### config.mk
export PLATFORM = asap7
export DESIGN_NAME = icache_controller
export DESIGN_NICKNAME = d
export VERILOG_FILES = /design/src/rtl/icache_controller.sv
export SDC_FILE = /design/constraint.sdc
export NUM_CORES = 1
export LEC_CHECK = 0
export BUFFER_PORTS_ARGS = -buffer_cell BUFx2_ASAP7_75t_R
export CAP_MARGIN = 20
export CORE_MARGIN = 1.5
export CORE_UTILIZATION = 55
export CORNER = TC
export CTS_CLUSTER_DIAMETER = 15
export DETAILED_ROUTE_END_ITERATION = 16
export MAX_ROUTING_LAYER = M5
export PLACE_DENSITY = 0.73
export SLEW_MARGIN = 25
export SYNTH_ARGS = -nofsm -noshare
export SYNTH_HDL_FRONTEND = slang
export SYNTH_SLANG_ARGS = --single-unit
### constraint.sdc
# times in ps, capacitances in fF
create_clock -name clock -period 680 [get_ports clock]
set_input_delay 204 -clock clock [delete_from_list [all_inputs] [get_ports clock]]
set_output_delay 204 -clock clock [all_outputs]
set_load 1 [all_outputs]
### src/rtl/icache_controller.sv
// icache_controller: direct-mapped instruction cache, 8 lines x 16 bytes.
// Hits answer combinationally; misses stall, refill the line, then replay.
module icache_controller #(
  parameter int NUM_LINES   = 8,
  parameter int BLOCK_BYTES = 16
) (
  input  logic         clock,
  input  logic         reset,
  input  logic         read,
  input  logic [9:0]   address,
  output logic [31:0]  instruction,
  output logic         busywait,
  output logic         mem_read,
  output logic [5:0]   mem_address,
  input  logic [127:0] mem_readinstruction,
  input  logic         mem_busywait
);

  localparam int BLK_W = BLOCK_BYTES * 8;
  localparam int IDX_W = $clog2(NUM_LINES);

  typedef enum logic [1:0] {
    IDLE,
    MEM_READ,
    UPDATE
  } state_t;

  state_t state;
  state_t state_nx;

  logic [NUM_LINES-1:0] valid;
  logic [2:0]           tags [NUM_LINES];
  logic [BLK_W-1:0]     data [NUM_LINES];

  logic [2:0]       tag_in;
  logic [IDX_W-1:0] idx;
  logic [1:0]       offset;
  logic             hit;
  logic [BLK_W-1:0] line;
  logic [31:0]      word;
  logic             addr_unused;

  assign tag_in      = address[9:7];
  assign idx         = address[6:4];
  assign offset      = address[3:2];
  assign addr_unused = ^address[1:0];

  assign line = data[idx];
  assign hit  = valid[idx] && (tags[idx] == tag_in);

  // pick the addressed word out of the indexed line
  always_comb begin
    word = line[31:0];
    unique case (offset)
      2'b00: word = line[31:0];
      2'b01: word = line[63:32];
      2'b10: word = line[95:64];
      2'b11: word = line[127:96];
      default: word = line[31:0];
    endcase
  end

  assign instruction = hit ? word : 32'h0;
  assign busywait    = (read && !hit) || (state != IDLE);

  // state register
  always_ff @(posedge clock) begin
    if (reset) state <= IDLE;
    else       state <= state_nx;
  end

  // next state and memory request; address held by the CPU during a miss
  always_comb begin
    state_nx    = state;
    mem_read    = 1'b0;
    mem_address = 6'h0;
    unique case (state)
      IDLE: begin
        if (read && !hit && !mem_busywait) state_nx = MEM_READ;
      end
      MEM_READ: begin
        mem_read    = 1'b1;
        mem_address = {tag_in, idx};
        if (!mem_busywait) state_nx = UPDATE;
      end
      UPDATE: begin
        state_nx = IDLE;
      end
      default: begin
        state_nx = IDLE;
      end
    endcase
  end

  // valid bits: cleared by reset, set when a line is refilled
  always_ff @(posedge clock) begin
    if (reset)                valid      <= '0;
    else if (state == UPDATE) valid[idx] <= 1'b1;
  end

  // tag and data arrays: written only on refill, never reset
  always_ff @(posedge clock) begin
    if (!reset && state == UPDATE) begin
      tags[idx] <= tag_in;
      data[idx] <= mem_readinstruction;
    end
  end

endmodule

==> results of run 1 <==
## worst register-to-register path: cells and delay by family, from the launching register on
family,cells,stage delay [ps]
buffers and inverters,3,169
AND/OR/NAND/NOR,3,180
flip-flops,1,64
AO/OA/AOI/OAI,1,20
## sequential cells by signal, indices dropped and copies added (netlist names)
register	cells
data	1024
tags	24
valid	8
state	2
## synthesized netlist by cell type
library cell  count  area share [%]
AO21x1         1059              15
AND4x1          132             2.1
AND5x1            1           0.018
OR3x1             7           0.097
OA22x2          576              13
BUFx6f            3           0.069
AND2x2            8            0.11
OA211x2           7            0.13
AND2x4            1           0.023
BUFx2           353             4.1
AOI21x1          32            0.59
OR4x1             6           0.097
AO32x1            1           0.018
OA21x2            3           0.049
OR2x2             4           0.055
NOR2x2            1           0.023
NAND2x1          22            0.31
OAI21x1           2           0.037
NOR2x1         1052              15
BUFx12f           3            0.12
XOR2x2            3           0.076
AND3x1            9            0.12
BUFx3            10            0.14
INVx5             1           0.016
INVx1            25            0.17
DFFHQNx1       1058              49
## through the flow
| step | TNS [ps] | std cells | hold WS (ps) |
|---|---|---|---|
| 5_1_grt | -1037 | 4792 | 54.33 |
| 2_1_floorplan | 0 | 4379 | 49.48 |
| 3_3_place_gp | -1495 | 4676 | 52.89 |
| 6_report | -969.8 | 4792 | 53.32 |
| 4_1_cts | -749.7 | 4790 | 53.27 |
| 3_5_place_dp | -1520 | 4676 | 53.05 |
## cell type report
type / count / area (sq um)
inverter: 26 / 1.225
multi-input combinational: 2926 / 293.5
timing repair buffer: 368 / 38.13
fill: 5623 / 457.1
clock inverter: 12 / 1.560
tap: 311 / 9.069
sequential: 1058 / 308.5
clock buffer: 91 / 22.74
## power by group
part | internal, uW | switching (uW)
Combinational | 374 | 247
Clock | 706 | 656
Sequential | 2190 | 152
Total | 3270 | 1050
## timing repair
action,CTS,global route
resized for setup,55,4
setup endpoints to repair,33,33
setup buffers,4,1
pin swaps,3,7
gates cloned,7,0
## cell usage in the layout, fill, tap and decap left out, types with 2 or more instances in the layout
| cell | count |
|---|---|
| AND2x2 | 7 |
| BUFx16f | 50 |
| OR4x1 | 5 |
| NOR2x2 | 2 |
| OA22x2 | 576 |
| AOI21x1 | 32 |
| AND2x4 | 2 |
| OA211x2 | 7 |
| AO21x1 | 1059 |
| BUFx10 | 14 |
| BUFx2 | 165 |
| AND4x1 | 132 |
| XOR2x2 | 3 |
| DFFHQNx1 | 1058 |
| NAND2x1 | 20 |
| OA21x2 | 3 |
| INVx8 | 3 |
| BUFx3 | 113 |
| INVx3 | 4 |
| NOR2x1 | 1051 |
| BUFx8 | 5 |
| AND3x1 | 9 |
| BUFx24 | 10 |
| INVx5 | 4 |
| BUFx6f | 80 |
| OR3x1 | 6 |
| NAND2x2 | 2 |
| INVx1 | 23 |
| INVx2 | 2 |
| BUFx12f | 4 |
| OR2x2 | 4 |
| BUFx4f | 18 |
| OAI21x1 | 2 |
## cell families after synthesis
group / share of synthesized area (%)
DFF: 48.91
and+or+nand+nor: 17.58
xor gates and xnor gates: 0.07628
AOI/OAI and AO/OA: 28.83
buffers and inverters: 4.602
## per-layer routing
layer	GRT usage [%]	up-vias	share of wire, %
M7	-	-	0
M1	-	15460	-
M6	-	0	0
M4	3.540	255	11
M5	2.643	0	3.1
M2	31.91	22600	41
M3	23.96	2187	45
## how the worst max path moves through the flow
stage	startpoint	to	slack, ps	cells after the start
floorplan	address[5]	instruction[10]	28	10
finish	address[4]	instruction[27]	-36	10
global placement	address[4]	instruction[29]	-51	11
global route	address[4]	instruction[27]	-37	10
detailed placement	address[4]	instruction[29]	-53	11
CTS	address[4]	instruction[27]	-28	11
==> flow_metrics.tcl, run 1 <==
set metrics [dict create \
    status "finished with violations" \
    violations "negative setup slack" \
    wl_m2_um 6054 \
    cpMostUsedCell "BUFx6f" \
    antennaDiodeCount 0 \
    overflow 0 \
    place_area_sq_um 647.3 \
    syn_avg_cell_area_sq_um 0.1440 \
    first_pass_iters 4 \
    cts-root-buf "BUFx8" \
    drv_slew 0 \
    cp-start-kind "primary input" \
    hold_viol_final 0 \
    ant_nets 0 \
    r2r-start "state[0]$_SDFFE_PP0P_" \
    fmax_ghz 1.397 \
    place_congestion 0.6310 \
    clkSlewWorstSetupHoldPaths_ps 19 \
    drc_errors 0 \
    cp_max_fo 6 \
    clkLatencyLatePin_ps 111 \
    setup_slack_ps -36.05 \
    syn_area_sq_um 630.7 \
    synth_cells 4379 \
    cts_tree "done" \
    finClkSkew_ps 12.76 \
    clkSinkCount 1058 \
    max_slew_margin_pct 19.55 \
    vias_per_cell 8.452 \
    fp.dieW_um 36.86 \
    place_hpwl_um 9308 \
    fin_crit_ps 716.0 \
    worstHoldEndpoint "valid[4]$_SDFFE_PP0P_" \
    ioPinCount 182 \
    grt_pass1_vias 36020 \
    wl_um 14780 \
    yosysUniqueCellTypes 26 \
    hp-class "reg -> reg" \
    final_core_util_pct 59.62 \
    ys_ff_latch 1058 \
    die_y_um 36.86 \
    core_area_sq_um 1132 \
    die-area_sq_um 1359 \
    r2r-end "data[4][23]$_DFFE_PP_" \
    pre_cts_ws_ps -52.76 \
    timing.critical_path.buf_inv 4 \
    path_cells "BUFx12f, BUFx6f, OA21x2, AND3x1, OR4x1, XOR2x2, OR4x2, BUFx6f, AOI21x1, BUFx3" \
    final_layout_size_suffix_gt1_share_pct 24.15 \
    criticalPathCategory "in -> out" \
    cts_made_buffers 55 \
    area_delta_synth_final_pct 6.969 \
    nets 4577 \
    p_leak_uw 0.6030 \
    initial_utilization_pct 55.73 \
    dr_wl_m4_um 1650 \
    cp.required_ps 476 \
    reg2reg_depth 7 \
    vias 40500 \
    fin_area_sq_um 674.7 \
    hold_depth 1 \
    rows 124 \
    ctsLongestPathBuffers 3 \
    drt_iter0_markers 1166 \
    track_usage_pct 16.47 \
    setup_viol 33 \
    ys_seq_area_share_pct 48.91 \
    rrSetupSlack_ps 227 \
    critical_path.top_delay_family "simple AND/OR/NAND/NOR gates" \
    worstHoldStart "valid[4]$_SDFFE_PP0P_" \
    grt_pass1_wl_um 21640 \
    h-tree-depth 2 \
    min_period_over_period_pct 105.3 \
    max_stage_delay_ps 68 \
    syn-num-nets 4521 \
    grt_max_degree 142 \
    max_slew.worst_pin.slew_ps 257.4 \
    p_per_area_nw_per_um2 6408 \
    worstSetupEndpointType "output pin" \
    m3_length_um 6620 \
    rsz0062_at_grt "true" \
    power_uw 4324 \
    io_buffers 179 \
    worst_ir_drop_vdd_mv 3.072 \
    cp_data_arrival_time_ps 512 \
    postCtsHoldBufs 0 \
    wl_per_cell_um 3.085 \
    slowest_stage "OR4x2" \
    cap_violations 0 \
    synth_warnings 1 \
]
Power figures use the tool's default switching activity.
==> inputs of run 2 (changes only) <==
--- a/config.mk
+++ b/config.mk
@@ -6,7 +6,6 @@
 export NUM_CORES = 1
 export LEC_CHECK = 0
 export BUFFER_PORTS_ARGS = -buffer_cell BUFx2_ASAP7_75t_R
-export CAP_MARGIN = 20
 export CORE_MARGIN = 1.5
 export CORE_UTILIZATION = 55
 export CORNER = TC
==> constraint.sdc (replaced) <==
# times in ps, capacitances in fF
create_clock -name clock -period 870 [get_ports clock]
set_input_delay 261 -clock clock [delete_from_list [all_inputs] [get_ports clock]]
set_output_delay 261 -clock clock [all_outputs]
set_load 1 [all_outputs]
==> flow_metrics.tcl, run 2 (synthesis gave the netlist of run 1 again) <==
set metrics [dict create \
    status "completed" \
    ctsLongestPathBuffers 3 \
    track_usage_pct 16.19 \
    rsz0062_at_grt "false" \
    clkLatencyLatePin_ps 112 \
    max_stage_delay_ps 45 \
    drv_slew 0 \
    wl_per_cell_um 3.070 \
    cp_data_arrival_time_ps 599 \
    drc_errors 0 \
    switching_share_pct 24.03 \
    grt_max_degree 141 \
    largest_reg_flops 1024 \
    hp-class "reg -> reg" \
    drt_iter0_markers 1143 \
    criticalPathCategory "in -> out" \
    cts-root-buf "BUFx8" \
    rows 124 \
    io_buffers 179 \
    postCtsSetupBuffers 0 \
    p_leak_uw 0.5904 \
    grt_pass1_wl_um 21280 \
    fin_crit_ps 860.2 \
    fp.dieW_um 36.86 \
    postCtsHoldBufs 0 \
    die_y_um 36.86 \
    cts_tree "done" \
    path_cells "BUFx2, BUFx4f, AND2x2, NAND2x2, BUFx24, OA22x2, AND4x1, OA22x2, AOI21x1, BUFx2" \
    grt_pass1_vias 35460 \
    worst_ir_drop_vdd_mv 2.192 \
    antennaDiodeCount 0 \
    finClkSkew_ps 11.73 \
    cts_made_buffers 54 \
    vias 39910 \
    fmax_ghz 1.163 \
    layout_common_cells "AO21x1, DFFHQNx1, NOR2x1" \
    p_per_area_nw_per_um2 5052 \
    p_sw_uw 810.4 \
    h-tree-depth 2 \
    core_area_sq_um 1132 \
    max_slew.worst_pin.slew_ps 229.7 \
    cp.required_ps 609 \
    cp_max_fo 80 \
    place_congestion 0.6367 \
    setup_viol 0 \
    cp-start-kind "primary input" \
    final_layout_size_suffix_gt1_share_pct 22.75 \
    max_slew_margin_pct 28.23 \
    ioPinCount 182 \
    sequentialPowerShare_pct 54.3 \
    worstSetupEndpointType "output pin" \
    p_comb_share_pct 14.1 \
    cap_violations 0 \
    top_regs "data (1024), tags (24), valid (8)" \
    initial_utilization_pct 55.73 \
    wl_um 14490 \
    slowest_stage "AND4x1" \
    regMostFlops "data" \
    die-area_sq_um 1359 \
    cellInternalPower_uw 2562 \
    first_pass_iters 6 \
    hold_viol_final 0 \
    ant_nets 0 \
    area_delta_synth_final_pct 5.851 \
    clkSinkCount 1058 \
    vias_per_cell 8.458 \
    place_hpwl_um 8798 \
    clockPowerShare_pct 31.6 \
    fin_setup_tns_ps 0 \
    clkSlewWorstSetupHoldPaths_ps 18 \
    layout_commonest_cell "AO21x1" \
    ctsResizeCount 0 \
    nets 4507 \
    overflow 0 \
    dp_cells 4612 \
    min_period_over_period_pct 98.87 \
    layout.cells.non_filler 4719 \
]
[run 2: routing by layer]
metal | share of wire, % | routed length, um | track usage (%)
M7 | 0 | 0 | -
M6 | 0 | 0 | -
M5 | 2.6 | 382 | 2.206
M4 | 12 | 1671 | 3.773
M3 | 45 | 6522 | 23.76
M2 | 41 | 5913 | 31.20
[run 2: worst paths after layout]
| check | start | end | slack (ps) | cells past startpoint |
|---|---|---|---|---|
| setup reg to reg | state[0]$_SDFFE_PP0P_ | data[2][69]$_DFFE_PP_ | 408 | 6 |
| hold reg to reg | valid[4]$_SDFFE_PP0P_ | valid[4]$_SDFFE_PP0P_ | 54 | 1 |
| hold / removal | valid[4]$_SDFFE_PP0P_ | valid[4]$_SDFFE_PP0P_ | 54 | 1 |
| setup / recovery | address[6] | instruction[20] | 10 | 10 |
[run 2: critical path: cells and delay by family]
family,cells,cell delay [ps]
AOI/OAI and AO/OA,3,88
buffers and inverters,4,110
and+or+nand+nor,3,93
[run 2: power by group through the flow]
stage | Clock, uW | Sequential [uW] | Combinational, uW
after floorplan | 0 | 1870 | 396
after global placement | 0 | 1880 | 466
after global routing | 1110 | 1840 | 497
after detailed placement | 0 | 1880 | 470
after CTS | 1070 | 1830 | 473
final | 1070 | 1830 | 476
[run 2: metrics by stage]
step / setup WS, ps / util (%) / instance area, sq um / hold WS (ps) / total power [uW]
2_1_floorplan: 104.0 / - / 630.7 / 49.48 / 2263
3_3_place_gp: 17.26 / 56.50 / 639.4 / 53.50 / 2344
3_5_place_dp: 17.65 / 56.50 / 639.4 / 54.11 / 2348
4_1_cts: 16.72 / 58.67 / 664.0 / 54.30 / 3376
5_1_grt: 0.1187 / 58.99 / 667.6 / 55.48 / 3443
6_report: 9.788 / 58.99 / 667.6 / 54.49 / 3373
[run 2: area by class of cell]
| class | count | area, sq um |
|---|---|---|
| fillers | 5551 | 464.1 |
| flip-flops and latches | 1058 | 308.5 |
| multi-input cells | 2926 | 293.3 |
| repair buffers | 299 | 31.04 |
| clock buffers | 91 | 23.30 |
| well taps | 311 | 9.069 |
| clock inverters | 8 | 1.268 |
| inverters | 26 | 1.196 |
==> inputs of run 3 (changes only) <==
--- a/config.mk
+++ b/config.mk
@@ -5,14 +5,15 @@
 export SDC_FILE = /design/constraint.sdc
 export NUM_CORES = 1
 export LEC_CHECK = 0
+export ABC_AREA = 1
 export BUFFER_PORTS_ARGS = -buffer_cell BUFx2_ASAP7_75t_R
 export CORE_MARGIN = 1.5
-export CORE_UTILIZATION = 55
+export CORE_UTILIZATION = 38
 export CORNER = TC
 export CTS_CLUSTER_DIAMETER = 15
 export DETAILED_ROUTE_END_ITERATION = 16
 export MAX_ROUTING_LAYER = M5
-export PLACE_DENSITY = 0.73
+export PLACE_DENSITY = 0.55
 export SLEW_MARGIN = 25
 export SYNTH_ARGS = -nofsm -noshare
 export SYNTH_HDL_FRONTEND = slang
==> flow_metrics.tcl, run 3 <==
set metrics [dict create \
    status "completed" \
    cpMostUsedCell "NAND2x1" \
    p_leak_uw 0.7344 \
    die-area_sq_um 2143 \
    p_comb_share_pct 12.9 \
    criticalPathCategory "in -> out" \
    max_slew.worst_pin.slew_ps 226.7 \
    area_delta_synth_final_pct 6.980 \
    clkSinkCount 1058 \
    synth_most_common_cell "AO21x1" \
    vias_per_cell 8.048 \
    postCtsHoldBufs 0 \
    drv_slew 0 \
    syn_area_sq_um 712.3 \
    antennaDiodeCount 0 \
    hp-class "reg -> reg" \
    async_flop_share_pct 0 \
    first_pass_iters 4 \
    syn_avg_cell_area_sq_um 0.1205 \
    fp.dieW_um 46.30 \
    cp_max_fo 39 \
    fin_crit_ps 866.6 \
    dr_wl_m4_um 1732 \
    netlist_top_cells_area "DFFHQNx1, AO21x1, AND3x1, NAND2x1, NOR2x1" \
    cap_violations 0 \
    drc_errors 0 \
    clkSlewWorstSetupHoldPaths_ps 15 \
    setup_viol 0 \
    grt_max_degree 165 \
    grt_pass1_vias 43900 \
    seqCellArea_sq_um 308.5 \
    fillers 9399 \
    synth_cells 5911 \
    synth_top_cell_by_area "DFFHQNx1" \
    finClkSkew_ps 9.688 \
    overflow 0 \
    vias 51030 \
    min_period_over_period_pct 99.61 \
    cp_data_arrival_time_ps 606 \
    cts_made_buffers 58 \
    ioPinCount 182 \
    ant_nets 0 \
    cellInternalPower_uw 2640 \
    worstSetupEndpointType "output pin" \
    path_cells "BUFx4f, INVx5, NAND2x2, NOR2x2, BUFx6f, BUFx10, NAND2x1, AND4x1, AO21x1, NAND2x1, OA21x2, BUFx2" \
    ys_ff_latch 1058 \
    slowest_stage "AO21x1" \
    wl_um 19920 \
    syn-num-nets 6053 \
    io_buffers 179 \
    synthTopCellsByCount "AO21x1, DFFHQNx1, INVx1, AND3x1, NAND2x1" \
    p_per_area_nw_per_um2 4551 \
    largest_reg_flops 1024 \
    layout_commonest_cell "AO21x1" \
    cp-start-kind "primary input" \
    fmax_ghz 1.154 \
    synth_warnings 1 \
    clkLatencyLatePin_ps 99 \
    dp_cells 6224 \
    die_y_um 46.30 \
    worst_ir_drop_vdd_mv 2.808 \
    core_area_sq_um 1857 \
    wl_m2_um 8361 \
    drt_iter0_markers 1028 \
    timing.critical_path.buf_inv 5 \
    layout.cells.non_filler 6341 \
    place_area_sq_um 727.0 \
    critical_path.top_delay_family "simple AND/OR/NAND/NOR gates" \
    cp.required_ps 609 \
    yosysUniqueCellTypes 33 \
    ctsLongestPathBuffers 3 \
    place_congestion 0.6080 \
    h-tree-depth 2 \
    initial_utilization_pct 38.36 \
    sequentialPowerShare_pct 49.9 \
    yosysTopAreaCellShare_pct 43.31 \
    regMostFlops "data" \
    ys_seq_area_share_pct 43.31 \
    rows 159 \
    top_regs "data (1024), tags (24), valid (8)" \
    wl_per_cell_um 3.141 \
    p_sw_uw 827.2 \
    max_slew_margin_pct 29.15 \
    layout_common_cells "AO21x1, DFFHQNx1, INVx1" \
    grt_pass1_wl_um 28300 \
    switching_share_pct 23.85 \
    cts-root-buf "BUFx16f" \
    fin_area_sq_um 762.1 \
    multi_input_area_sq_um 338.7 \
    clockPowerShare_pct 37.2 \
    cts_tree "done" \
    final_layout_size_suffix_gt1_share_pct 10.48 \
    hold_viol_final 0 \
    ys.flop_type "DFFHQNx1" \
    track_usage_pct 13.88 \
    nets 6040 \
    place_hpwl_um 12260 \
    m3_length_um 9251 \
    max_stage_delay_ps 34 \
]
run 3: kinds of logic after synthesis:
kind of cell,count (synthesis),synth area share (%)
AO/OA/AOI/OAI,1470,19.09
buffers and inverters,1124,9.163
flip-flops,1058,43.31
AND/OR/NAND/NOR,2259,28.44
run 3: routing by layer:
metal / GRT usage, % / vias up / share of wire (%)
M2: 26.29 / 28820 / 42
M7: - / - / 0
M3: 21.02 / 2477 / 46
M5: 2.136 / 0 / 2.9
M6: - / 0 / 0
M1: - / 19480 / -
M4: 2.614 / 252 / 8.7
run 3: repair_timing:
item	in CTS	in global routing
pin swaps	1	2
setup endpoints to repair	7	26
resized for setup	2	10
setup buffers	2	2
run 3: metrics by stage:
stage	TNS, ps	total power (uW)	worst slack, ps	hold WS, ps	utilization, %
floorplan	0	2132	120.7	62.97	-
global placement	-44.86	2221	-10.07	64.41	39.15
detailed placement	-31.15	2223	-7.526	64.46	39.15
CTS	0	3475	0.7298	64.80	40.85
global route	-0.2496	3541	-0.2496	66.35	41.04
finish	0	3468	3.394	64.62	41.04
run 3: final timing paths:
check | start | end | slack [ps] | cells past startpoint
worst min-delay path | data[2][32]$_DFFE_PP_ | data[2][32]$_DFFE_PP_ | 65 | 2
worst min register to register | data[2][32]$_DFFE_PP_ | data[2][32]$_DFFE_PP_ | 65 | 2
worst max register to register | state[1]$_SDFFE_PP0P_ | data[3][83]$_DFFE_PP_ | 411 | 8
worst max-delay path | address[5] | instruction[6] | 3 | 12
run 3: layout make-up:
cell class / instances / share of cell area (%)
tap: 398 / 1.523
sequential: 1058 / 40.48
multi-input combinational: 3729 / 44.45
clock inverter: 8 / 0.1224
inverter: 649 / 3.788
clock buffer: 97 / 3.968
timing repair buffer: 402 / 5.667
run 3: power groups by stage:
stage | clock network (uW) | logic, uW | registers, uW
2_1_floorplan | 0 | 356 | 1780
4_1_cts | 1300 | 445 | 1730
5_1_grt | 1340 | 469 | 1740
3_3_place_gp | 0 | 440 | 1780
6_report | 1290 | 447 | 1730
3_5_place_dp | 0 | 441 | 1780
run 3: worst min-delay path, stage by stage, from the launching register on:
cell      delay [ps]
DFFHQNx1          48
INVx1             10
AO21x1            20
